## config.mk

```make
export PLATFORM = asap7
export DESIGN_NAME = mul256_operand_sequencer
export DESIGN_NICKNAME = d
export VERILOG_FILES = /design/src/rtl/mul256_operand_sequencer.sv
export SDC_FILE = /design/constraint.sdc
export NUM_CORES = 1
export LEC_CHECK = 0
export BUFFER_PORTS_ARGS = -buffer_cell BUFx2_ASAP7_75t_R
export CAP_MARGIN = 20
export CORE_AREA = 1.5 1.5 53.3 53.5
export CORNER = BC
export DETAILED_ROUTE_END_ITERATION = 10
export DIE_AREA = 0 0 54.8 55
export PLACE_DENSITY = 0.5
export SLEW_MARGIN = 15
export SYNTH_ARGS = -nofsm -noshare
export SYNTH_HDL_FRONTEND = slang
export SYNTH_SLANG_ARGS = --single-unit
export TNS_END_PERCENT = 100
```

## constraint.sdc

```tcl
# times in ps, capacitances in fF
create_clock -name clk -period 422 [get_ports clk]
set_input_delay 84.4 -clock clk [delete_from_list [all_inputs] [get_ports clk]]
set_output_delay 84.4 -clock clk [all_outputs]
set_load 10 [all_outputs]
```

## src/rtl/mul256_operand_sequencer.sv

```systemverilog
// Operand sequencer for the 256x256 sequential multiplier.
// Collects operand A and then operand B from a narrow word stream. Raises the multiplier start
// level and keeps A/B frozen while the multiplier runs. Catches the product on the falling edge
// of busy and presents it downstream on a valid/ready handshake.
// Ports:
//   clk, rst_n          clock, asynchronous active-low reset
//   i_in_valid/o_in_ready/i_in_data   word stream: A words then B words, LS word first
//   o_mul_start         multiplier start level (low holds the multiplier in Init)
//   i_mul_busy          multiplier busy
//   o_mul_a/o_mul_b     registered operands
//   i_mul_c             multiplier product
//   o_res_valid/i_res_ready/o_res_data   captured product handshake
//   o_err_timeout       sticky: busy never rose after start
module mul256_operand_sequencer #(
   parameter int unsigned WORD_W  = 64,
   parameter int unsigned TIMEOUT = 16
) (
   input  logic              clk,
   input  logic              rst_n,
   input  logic              i_in_valid,
   output logic              o_in_ready,
   input  logic [WORD_W-1:0] i_in_data,
   output logic              o_mul_start,
   input  logic              i_mul_busy,
   output logic [255:0]      o_mul_a,
   output logic [255:0]      o_mul_b,
   input  logic [511:0]      i_mul_c,
   output logic              o_res_valid,
   input  logic              i_res_ready,
   output logic [511:0]      o_res_data,
   output logic              o_err_timeout
);

   localparam int unsigned NW     = 256 / WORD_W;
   localparam int unsigned CNT_W  = $clog2(2 * NW);
   localparam int unsigned WAIT_W = $clog2(TIMEOUT);

   localparam logic [CNT_W-1:0]  LAST_WORD = CNT_W'(2 * NW - 1);
   localparam logic [WAIT_W-1:0] WAIT_LAST = WAIT_W'(TIMEOUT - 1);

   localparam logic [1:0] ST_LOAD = 2'd0;
   localparam logic [1:0] ST_ARM  = 2'd1;
   localparam logic [1:0] ST_RUN  = 2'd2;
   localparam logic [1:0] ST_HOLD = 2'd3;

   logic [1:0]        r_state, w_state_d;
   logic [CNT_W-1:0]  r_cnt, w_cnt_d;
   logic [WAIT_W-1:0] r_wait, w_wait_d;
   logic              r_start, w_start_d;
   logic              r_res_valid, w_res_valid_d;
   logic              r_err, w_err_d;
   logic [255:0]      r_mul_a, r_mul_b;
   logic [511:0]      r_res_data;
   logic              w_xfer;
   logic              w_capture;

   // Ready depends on state alone so upstream never sees a combinational path from valid.
   assign o_in_ready = (r_state == ST_LOAD);
   assign w_xfer     = i_in_valid & o_in_ready;

   always_comb begin
      w_state_d     = r_state;
      w_cnt_d       = r_cnt;
      w_wait_d      = r_wait;
      w_start_d     = r_start;
      w_res_valid_d = r_res_valid;
      w_err_d       = r_err;
      w_capture     = 1'b0;
      case (r_state)
         ST_LOAD: begin
            w_start_d = 1'b0;
            if (w_xfer) begin
               if (r_cnt == LAST_WORD) begin
                  w_cnt_d   = '0;
                  w_wait_d  = '0;
                  w_start_d = 1'b1;
                  w_state_d = ST_ARM;
               end else begin
                  w_cnt_d = r_cnt + 1'b1;
               end
            end
         end
         ST_ARM: begin
            if (i_mul_busy) begin
               w_state_d = ST_RUN;
            end else if (r_wait == WAIT_LAST) begin
               // Multiplier never started: drop the operation and accept the next one.
               w_err_d   = 1'b1;
               w_start_d = 1'b0;
               w_state_d = ST_LOAD;
            end else begin
               w_wait_d = r_wait + 1'b1;
            end
         end
         ST_RUN: begin
            if (!i_mul_busy) begin
               w_capture     = 1'b1;
               w_res_valid_d = 1'b1;
               w_start_d     = 1'b0;
               w_state_d     = ST_HOLD;
            end
         end
         ST_HOLD: begin
            w_start_d = 1'b0;
            if (i_res_ready) begin
               w_res_valid_d = 1'b0;
               w_state_d     = ST_LOAD;
            end
         end
         default: begin
            w_start_d     = 1'b0;
            w_res_valid_d = 1'b0;
            w_state_d     = ST_LOAD;
         end
      endcase
   end

   always_ff @(posedge clk or negedge rst_n) begin
      if (!rst_n) begin
         r_state     <= ST_LOAD;
         r_cnt       <= '0;
         r_wait      <= '0;
         r_start     <= 1'b0;
         r_res_valid <= 1'b0;
         r_err       <= 1'b0;
      end else begin
         r_state     <= w_state_d;
         r_cnt       <= w_cnt_d;
         r_wait      <= w_wait_d;
         r_start     <= w_start_d;
         r_res_valid <= w_res_valid_d;
         r_err       <= w_err_d;
      end
   end

   // Operand words land at fixed slots; transfers only happen in LOAD, so A/B stay frozen
   // from the start rise until the product is handed off.
   always_ff @(posedge clk or negedge rst_n) begin
      if (!rst_n) begin
         r_mul_a    <= '0;
         r_mul_b    <= '0;
         r_res_data <= '0;
      end else begin
         for (int k = 0; k < NW; k++) begin
            if (w_xfer && (r_cnt == CNT_W'(k))) begin
               r_mul_a[k*WORD_W +: WORD_W] <= i_in_data;
            end
            if (w_xfer && (r_cnt == CNT_W'(NW + k))) begin
               r_mul_b[k*WORD_W +: WORD_W] <= i_in_data;
            end
         end
         if (w_capture) begin
            r_res_data <= i_mul_c;
         end
      end
   end

   assign o_mul_start   = r_start;
   assign o_mul_a       = r_mul_a;
   assign o_mul_b       = r_mul_b;
   assign o_res_valid   = r_res_valid;
   assign o_res_data    = r_res_data;
   assign o_err_timeout = r_err;

endmodule

```

==> results of run 1 <==
==> flip-flops by register name, indices dropped and copies added (netlist names) <==
register and flops:
r_cnt 3, o_res_valid 1, o_err_timeout 1, r_wait 4
r_state 2, o_mul_a 256, o_mul_b 256, o_res_data 512
o_mul_start 1
==> worst register-to-register path, stage by stage (launching register included) <==
cell,delay [ps]
DFFASRHQNx1,82
NAND3x2,37
NOR2x2,38
INVx2,52
BUFx3,41
AND3x1,46
==> power by group <==
| part | switching, mW | internal, mW | total, mW |
|---|---|---|---|
| sequential | 1.49 | 6.44 | 7.93 |
| combinational | 10.4 | 4.54 | 14.9 |
| clock | 1.42 | 2.13 | 3.55 |
| total | 13.3 | 13.1 | 26.4 |
==> area by class of cell <==
class                      instances  area [µm²]  share of cell area
tie                             1036        45.3              0.0518
inverter                        1036        45.3              0.0518
clock buffer                      90        29.8              0.0340
clock inverter                    18        2.39             0.00273
sequential                      1036         393               0.449
multi-input combinational       2094         188               0.215
tap                              578        16.9              0.0193
timing repair buffer            2070         154               0.176
==> routing by layer <==
layer,wire (µm),global-route usage,vias up
M1,-,-,17881
M2,9250,0.215,28958
M3,10900,0.177,4098
M4,4300,0.0683,1202
M5,2270,0.0481,2
M6,0,0,0
M7,0,0,-
==> Yosys cell counts (all sizes together) <==
library cell     n
XNOR2            2
OR4              1
NAND2            2
NOR2           964
OR3              5
DFFASRHQN     1036
AND5             2
AND3             5
TIEHI            1
AND2            67
OAI21            2
BUF            229
NAND3            2
AOI221           2
AND4             6
OA21             2
AO21          1030
INV           1036
AOI22            1
AO33             1
==> worst paths after layout <==
path                                               end  depth (start not counted)                 startpoint
max                              r_wait[1]$_DFFE_PN0P_                          5     r_state[1]$_DFFE_PN0P_
min                        o_res_data[273]$_DFFE_PN0P_                          2               i_mul_c[273]
max reg2reg                      r_wait[1]$_DFFE_PN0P_                          5     r_state[1]$_DFFE_PN0P_
min reg2reg                  o_err_timeout$_DFFE_PN0P_                          1  o_err_timeout$_DFFE_PN0P_
max in group asynchronous  o_res_data[233]$_DFFE_PN0P_                          3                      rst_n
min in group asynchronous  o_res_data[486]$_DFFE_PN0P_                          2                      rst_n
==> logic make-up (layout without fill, tap and decap cells) <==
family                 Yosys count  count (layout)
buffers and inverters         1265            3214
other                            1            1036
flip-flops                    1036            1036
XOR/XNOR                         2               2
AND/OR/NAND/NOR               1054            1054
AO/OA/AOI/OAI                 1038            1038
==> what timing repair did <==
action / in CTS / in global routing
hold buffers: 369 / 0
resized for setup: 0 / 0
setup endpoints to repair: 0 / 0
endpoints found under the hold margin: 313 / 0
==> out/metrics.yaml, run 1 <==
status:
  status: "finished clean"
logic_synthesis:
  ys_warn_count: 1
  synthCells: 4396
  synth_area_leaders: "DFFASRHQNx1 (60%), NOR2x1 (13%), AO21x1 (11%), INVx1 (6.9%), AO21x2 (3.5%)"
  ys_seq_area_frac: 0.601
  ys_types: 30
  syn_area_um2: 654
  synth_compound_area_frac: 0.145
  synth_comb_area_leader: "compound AO/OA/AOI/OAI gates"
  synth_top_area_frac: 0.601
  synth_fa_ha_area_frac: 0
  avgSynthCellArea_um2: 0.149
  synth_seq_cells: 1036
  yosysTopAreaCell: "DFFASRHQNx1"
  synth_xor_area_frac: 0.000491
  synthSimpleGateAreaFrac: 0.142
flow_run:
  cap_violations: 0
worst_setup_path:
  cp_max_fo: 31
  cp-end-kind: "flop"
  cp.required_ps: 483
  crit_type: "reg2reg"
  crit_family: "simple AND/OR/NAND/NOR gates"
  cp-start-kind: "flop"
  worstPathCellList: "NAND3x2 -> NOR2x2 -> INVx2 -> BUFx3 -> AND3x1"
  cp_num_buf_inv: 2
  worst-r2r-setup-slack_ps: 110
  crit_arrival_ps: 373
  slowest_stage: "DFFASRHQNx1"
  critPathMaxStageDelay_ps: 82
cells_and_area:
  design_area_um2: 875
  final_util: 0.326
  areaGrowthSynthToFinish_pct: 33.8
  instances_no_fill: 7958
  layout_commonest_cell: "BUFx2"
  nets: 7913
  nFillCells: 13057
  drive_gt1_frac: 0.337
  antenna_cells: 0
  final_cell_mix: "BUFx2 (1988), DFFASRHQNx1 (1036), TIEHIx1 (1036)"
timing:
  min_period_over_period: 0.740
  slew_viol_final: 0
  relSlewSlack: 0.287
  max_clock_freq_mhz: 3200
  hold_violations: 0
  worst_pin_slew_ps: 228
  worst_slack_ps: 110
  finClkSkew_ps: 10.8
  rsz0062_at_grt: "no"
  worst_hold_slack_ps: 18.1
  finalSetupViolCount: 0
  fin_crit_ps: 312
  setup_tns_ps: 0
clock_tree:
  cts.htree.levels: 2
  clk_path_buf_depth: 3
  cts_root_buf: "BUFx16f"
  numCtsBuffers: 58
  cts_setup_buffers: 0
  cts_tree: "done"
  cts_num_sinks: 1036
  cts.clk_slew.worst_paths_ps: 19
  insertion_delay_ps: 77
global_routing:
  grt_usage: 0.102
  grt_pass1_wl_mm: 35.9
  grt_max_degree: 92
  gr-total-overflow: 0
  grt_pass1_vias: 46297
floorplanning:
  io_pins: 1609
  die_area_um2: 3010
  die_x_um: 54.8
  core_um2: 2680
  fp-row-count: 192
  start_util: 0.244
  fp.dieH_um: 55
hold_path:
  worstHoldPathType: "in2reg"
place:
  dpl_cell_area_um2: 815
  dpl.hpwl_mm: 21.6
  gp_congestion: 0.676
  portBuffers: 1608
  pre_cts_slack_ps: 119
  post-place-cells: 7480
power_and_ir_drop:
  p_leak_nw: 382
  ir_drop_v: 0.00743
  power.total_mw: 26.4
  power.density_nw_per_um2: 30100
route:
  vias_per_cell: 6.55
  num_vias: 52141
  drtAntennaViolNets: 0
  drt_iter0_markers: 1326
  drc_errors: 0
  routed_wirelength_mm: 26.7
  drt_pass1_iterations: 6
  wl_per_cell_um: 3.35
No activity file was read; power rests on OpenSTA's default activity.
==> inputs of run 2 (changes only) <==
- clock period: 422 -> 310 ps (I/O delays scaled with it)
==> run 2 against run 1 <==
  * Final cell count rose by 12%
  * Hold slack got worse by 6.1 ps
  * Sequential share of layout area is 3.4 points lower
  * Total power increased by 39%
  * Setup slack got worse by 110 ps
  * Critical endpoint is now o_mul_b[84]$_DFFE_PN0P_
  * Largest power group unchanged
==> out/metrics.yaml, run 2 (synthesis results as in run 1) <==
global_routing:
  m3_usage: 0.191  # +0.0141
  use_m2: 0.216  # +0.00118
  grt_pass1_vias: 50542  # +9.2%
  busiest_layer: "M2"
  grt_pass1_wl_mm: 37.0  # +2.9%
  grt_max_degree: 74  # -20%
  grtUsagem4: 0.0714  # +0.00308
  gr-total-overflow: 0  # unchanged
  grt_usage: 0.104  # +0.00219
power_and_ir_drop:
  power.density_nw_per_um2: 38800  # +29%
  p_leak_nw: 427  # +12%
  ir_drop_v: 0.0104  # +39%
floorplanning:
  core_um2: 2680  # unchanged
  die_x_um: 54.8  # unchanged
  fp.dieH_um: 55  # unchanged
  start_util: 0.244  # unchanged
  die_area_um2: 3010  # unchanged
  io_pins: 1609  # unchanged
  fp-row-count: 192  # unchanged
route:
  drc_errors: 0  # unchanged
  m4_length_mm: 4.52  # +5.0%
  num_vias: 56511  # +8.4%
  route.m3.wl_mm: 11.8  # +8.1%
  routed_wirelength_mm: 27.3  # +2.2%
  drtAntennaViolNets: 0  # unchanged
  drt_iter0_markers: 1342  # +1.2%
  vias_per_cell: 6.37  # -2.8%
  m2_length_mm: 9.17  # -0.85%
  drt_pass1_iterations: 4  # -2
  wl_per_cell_um: 3.07  # -8.4%
timing:
  relSlewSlack: 0.176  # -0.111
  hold_violations: 0  # unchanged
  worst_slack_ps: 1.47  # -108 ps
  setup_tns_ps: 0  # unchanged
  worst_pin_slew_ps: 264  # +35.6 ps
  max_clock_freq_mhz: 3240  # +1.2%
  finalSetupViolCount: 0  # unchanged
  slew_viol_final: 0  # unchanged
  rsz0062_at_grt: "no"
  fin_crit_ps: 309  # -3.70 ps
  min_period_over_period: 0.995  # +0.255
  finClkSkew_ps: 12.9  # +2.06 ps
worst_setup_path:
  cp_num_buf_inv: 3  # +1
  reg2reg_to: "o_mul_b[84]$_DFFE_PN0P_"
  worst-r2r-setup-slack_ps: 1  # -108 ps
  crit_arrival_ps: 376  # +3 ps
  cp-start-kind: "flop"
  cp_max_fo: 62  # +100%
  r2r-start: "r_state[1]$_DFFE_PN0P_"
  crit_family: "buffers and inverters"
  cp.required_ps: 378  # -105 ps
  worstPathCellList: "BUFx3 -> AND4x2 -> BUFx6f -> BUFx24 -> NOR2x1 -> AO21x2"
  critPathCapture: "o_mul_b[84]$_DFFE_PN0P_"
  crit_type: "reg2reg"
  cp-end-kind: "flop"
  setup.worst_path.start: "r_state[1]$_DFFE_PN0P_"
  slowest_stage: "DFFASRHQNx1"
  reg2reg_depth: 6  # +1
  worstSetupPathDepth: 6  # +1
  critPathMaxStageDelay_ps: 56  # -26 ps
cells_and_area:
  antenna_cells: 0  # unchanged
  nets: 8831  # +12%
  drive_gt1_frac: 0.410  # +0.0733
  largest_reg_flops: 512  # unchanged
  areaGrowthSynthToFinish_pct: 44.6
  final_cell_mix: "BUFx2 (2834), DFFASRHQNx1 (1036), TIEHIx1 (1036)"
  final_util: 0.352  # +0.0264
  instances_no_fill: 8875  # +12%
  layout_commonest_cell: "BUFx2"
clock_tree:
  cts_resized: 0  # unchanged
  cts.htree.levels: 2  # unchanged
  insertion_delay_ps: 82  # +4 ps
  numCtsBuffers: 57  # -1.7%
  cts_num_sinks: 1036  # unchanged
  cts_root_buf: "BUFx16f"
  cts_tree: "done"
  clk_path_buf_depth: 3  # unchanged
  cts.clk_slew.worst_paths_ps: 14  # -5 ps
flow_run:
  cap_violations: 0  # unchanged
place:
  pre_cts_slack_ps: 21.7  # -96.9 ps
  portBuffers: 1608  # unchanged
  dpl.hpwl_mm: 22.0  # +1.8%
  post-place-cells: 7539  # +0.79%
  gp_congestion: 0.693  # +2.5%
hold_path:
  worstHoldPathType: "in2reg"
status:
  status: "finished clean"
==> run 2: where the power goes <==
group	switching, mW	internal, mW	total (mW)
Sequential	2.01	8.76	10.8
Clock	1.95	2.92	4.87
Combinational	14.3	6.73	21.0
Total	18.2	18.4	36.7
==> run 2: stage by stage <==
stage | total power, mW | hold slack [ps] | cell area (µm²)
2_1_floorplan | 26.2 | 35.9 | 699
3_3_place_gp | 31.2 | 38.2 | 823
3_5_place_dp | 31.2 | 37.6 | 823
4_1_cts | 36.8 | 0.0251 | 945
5_1_grt | 37.7 | 5.41 | 946
6_report | 36.7 | 12.1 | 946
==> run 2: worst min-delay path: cells and delay by family <==
kind / cells / cell delay (ps)
buffers and inverters: 2 / 24
AOI/OAI and AO/OA: 1 / 14
==> run 2: worst min path at each step <==
| stage | depth (start not counted) | startpoint | to | slack (ps) |
|---|---|---|---|---|
| 2_1_floorplan | 1 | o_err_timeout$_DFFE_PN0P_ | o_err_timeout$_DFFE_PN0P_ | 36 |
| 3_3_place_gp | 1 | o_err_timeout$_DFFE_PN0P_ | o_err_timeout$_DFFE_PN0P_ | 38 |
| 3_5_place_dp | 1 | o_err_timeout$_DFFE_PN0P_ | o_err_timeout$_DFFE_PN0P_ | 38 |
| 4_1_cts | 4 | i_mul_c[222] | o_res_data[222]$_DFFE_PN0P_ | 0.03 |
| 5_1_grt | 3 | i_mul_c[391] | o_res_data[391]$_DFFE_PN0P_ | 5 |
| 6_report | 3 | i_mul_c[391] | o_res_data[391]$_DFFE_PN0P_ | 12 |
==> run 2: metal layers <==
metal / up-vias / share of wire
M2: 31159 / 0.34
M4: 1207 / 0.17
M5: 8 / 0.066
M3: 4421 / 0.43
M1: 19716 / -
M6: 0 / 0.00070
M7: - / 0
==> run 2: repair_timing <==
item,CTS,global route
endpoints found under the setup margin,0,16
setup buffers,0,11
hold buffers,1219,0
hold endpoints to repair,855,0
==> run 2: area by class of cell <==
class                           count  area [µm²]
Tie cell                         1036        45.3
Sequential cell                  1036         393
Multi-Input combinational cell   2094         188
Inverter                         1036        45.3
Clock inverter                     16        3.03
Clock buffer                       90        29.9
Timing Repair Buffer             2989         224
Tap cell                          578        16.9
Fill cell                       13201        1740
==> inputs of run 3 (changes only) <==
- CORE_AREA: 1.5 1.5 53.3 53.5 -> 1.5 1.5 53.2 53.4
- DIE_AREA: 0 0 54.8 55 -> 0 0 54.7 54.9
==> run 3 against run 2 <==
  * Fmax is 7.9% higher
  * Via count is 0.44% higher
  * Wire length hardly changed
  * Count of clock-buffer cells in the layout is 6 lower
  * Sequential share of layout area is 0.095 points higher
  * First-iteration DRC count is 12% higher
  * Clock power is 1% lower
  * Non-clock buffer count is 11 lower
  * Die area is 0.36% lower
  * Core utilization is 0.18 points higher
  * Final cell count is 0.15% lower
==> out/metrics.yaml, run 3 (synthesis results as in run 1) <==
cells_and_area:
  areaGrowthSynthToFinish_pct: 44.3
  final_cell_mix: "BUFx2 (2863), DFFASRHQNx1 (1036), TIEHIx1 (1036)"
  antenna_cells: 0  # unchanged
  final_util: 0.354  # +0.00177
  layout_commonest_cell: "BUFx2"
  nets: 8820  # -0.12%
  instances_no_fill: 8862  # -0.15%
  drive_gt1_frac: 0.410  # -0.000712
  largest_reg_flops: 512  # unchanged
place:
  post-place-cells: 7508  # -0.41%
  dpl.hpwl_mm: 21.9  # -0.56%
  portBuffers: 1608  # unchanged
  gp_congestion: 0.648  # -6.4%
power_and_ir_drop:
  p_leak_nw: 425  # -0.52%
  ir_drop_v: 0.0111  # +6.9%
  power.density_nw_per_um2: 38900  # +0.24%
worst_setup_path:
  critPathMaxStageDelay_ps: 70  # +14 ps
  cp.required_ps: 372  # -6 ps
  setup.worst_path.start: "r_state[0]$_DFFE_PN0P_"
  cp_max_fo: 35  # -44%
  crit_type: "reg2reg"
  reg2reg_to: "r_wait[1]$_DFFE_PN0P_"
  crit_arrival_ps: 348  # -28 ps
  worstPathCellList: "NAND3x2 -> NOR2x2 -> INVx2 -> BUFx6f -> AND3x1"
  r2r-start: "r_state[0]$_DFFE_PN0P_"
  critPathCapture: "r_wait[1]$_DFFE_PN0P_"
  slowest_stage: "DFFASRHQNx1"
  reg2reg_depth: 5  # -1
  worst-r2r-setup-slack_ps: 24  # +23 ps
  cp-end-kind: "flop"
  cp-start-kind: "flop"
timing:
  finalSetupViolCount: 0  # unchanged
  min_period_over_period: 0.922  # -0.0731
  slew_viol_final: 0  # unchanged
  fin_crit_ps: 286  # -22.6 ps
  max_clock_freq_mhz: 3500  # +7.9%
  hold_violations: 0  # unchanged
  rsz0062_at_grt: "no"
  finClkSkew_ps: 7.54  # -5.32 ps
  worst_pin_slew_ps: 195  # -68.3 ps
  relSlewSlack: 0.389  # +0.214
  setup_tns_ps: 0  # unchanged
route:
  drtAntennaViolNets: 0  # unchanged
  routed_wirelength_mm: 27.2  # about the same
  drt_pass1_iterations: 4  # unchanged
  m2_length_mm: 9.15  # -0.19%
  m4_length_mm: 4.44  # -1.6%
  num_vias: 56759  # +0.44%
  drc_errors: 0  # unchanged
  wl_per_cell_um: 3.07  # about the same
  vias_per_cell: 6.40  # +0.59%
  route.m3.wl_mm: 11.7  # -0.34%
  drt_iter0_markers: 1498  # +12%
clock_tree:
  insertion_delay_ps: 75  # -6 ps
  cts.htree.levels: 2  # unchanged
  cts_root_buf: "BUFx16f"
  cts_tree: "done"
  clk_path_buf_depth: 3  # unchanged
  cts_setup_buffers: 0  # unchanged
  cts.clk_slew.worst_paths_ps: 14  # about the same
  cts_resized: 0  # unchanged
  numCtsBuffers: 57  # unchanged
  cts_num_sinks: 1036  # unchanged
hold_path:
  worstHoldPathType: "in2reg"
floorplanning:
  die_x_um: 54.7  # -0.18%
  io_pins: 1609  # unchanged
  fp.dieH_um: 54.9  # -0.18%
  fp-row-count: 191  # -0.52%
  die_area_um2: 3000  # -0.36%
  core_um2: 2670  # -0.73%
  start_util: 0.245  # +0.00179
flow_run:
  cap_violations: 0  # unchanged
global_routing:
  grt_usage: 0.104  # +0.000217
  grt_pass1_wl_mm: 36.8  # -0.51%
  gr-total-overflow: 0  # unchanged
  grt_max_degree: 75  # +1.4%
  grt_pass1_vias: 50164  # -0.75%
status:
  status: "finished clean"
-- run 3: changes by cell type in the layout (fill, tap and decap cells not counted), sizes merged --
cell | before | now
BUF | 3079 | 3062
CKINVDC | 6 | 4
INV | 1046 | 1055
-- run 3: how the worst min path moves through the flow --
stage / start / end / slack, ps / cells past startpoint
4_1_cts: i_mul_c[334] / o_res_data[334]$_DFFE_PN0P_ / 0.02 / 4
2_1_floorplan: o_err_timeout$_DFFE_PN0P_ / o_err_timeout$_DFFE_PN0P_ / 36 / 1
6_report: i_mul_c[455] / o_res_data[455]$_DFFE_PN0P_ / 15 / 3
3_3_place_gp: o_err_timeout$_DFFE_PN0P_ / o_err_timeout$_DFFE_PN0P_ / 37 / 1
3_5_place_dp: o_err_timeout$_DFFE_PN0P_ / o_err_timeout$_DFFE_PN0P_ / 38 / 1
5_1_grt: i_mul_c[455] / o_res_data[455]$_DFFE_PN0P_ / 6 / 3
-- run 3: area by class of cell --
type / instances / area, µm²
clock buffer: 84 / 29.0
clock inverter: 23 / 3.11
fill: 13021 / 1720
inverter: 1036 / 45.3
multi-input combinational: 2094 / 188
sequential: 1036 / 393
tap: 575 / 16.8
tie: 1036 / 45.3
timing repair buffer: 2978 / 223
-- run 3: what timing repair did --
action / 4_1_cts / 5_1_grt
setup endpoints to repair: 0 / 0
hold endpoints to repair: 908 / 0
hold buffers: 1247 / 0
-- run 3: power by group --
part | total (mW) | switching [mW] | leakage [nW] | internal (mW)
logic | 21.1 | 14.3 | 273 | 6.75
clock network | 4.81 | 1.96 | 31.5 | 2.86
registers | 10.8 | 2.03 | 120 | 8.76
total | 36.7 | 18.3 | 425 | 18.4
-- run 3: critical path: cells and delay by family, from the launching register on --
family	cells	cell delay [ps]
buf+inv	2	62
flops	1	70
simple gates	3	94
-- run 3: stage by stage --
stage	cell area (µm²)	worst slack, ps	hold WS (ps)	power [mW]
after floorplan	699	112	35.9	26.2
after global placement	820	48.7	37.3	31.1
after detailed placement	820	48.9	38.2	31.2
after CTS	943	26.6	0.0187	36.8
after global routing	943	13.5	6.28	37.6
final	943	24.1	14.6	36.7
-- run 3: routing by layer --
layer / GRT usage / vias up / share of wire
M4: 0.0617 / 1227 / 0.16
M2: 0.224 / 31289 / 0.34
M1: - / 19695 / -
M6: 0 / 0 / 0.00029
M7: 0 / - / 0
M3: 0.191 / 4538 / 0.43
M5: 0.0410 / 10 / 0.071
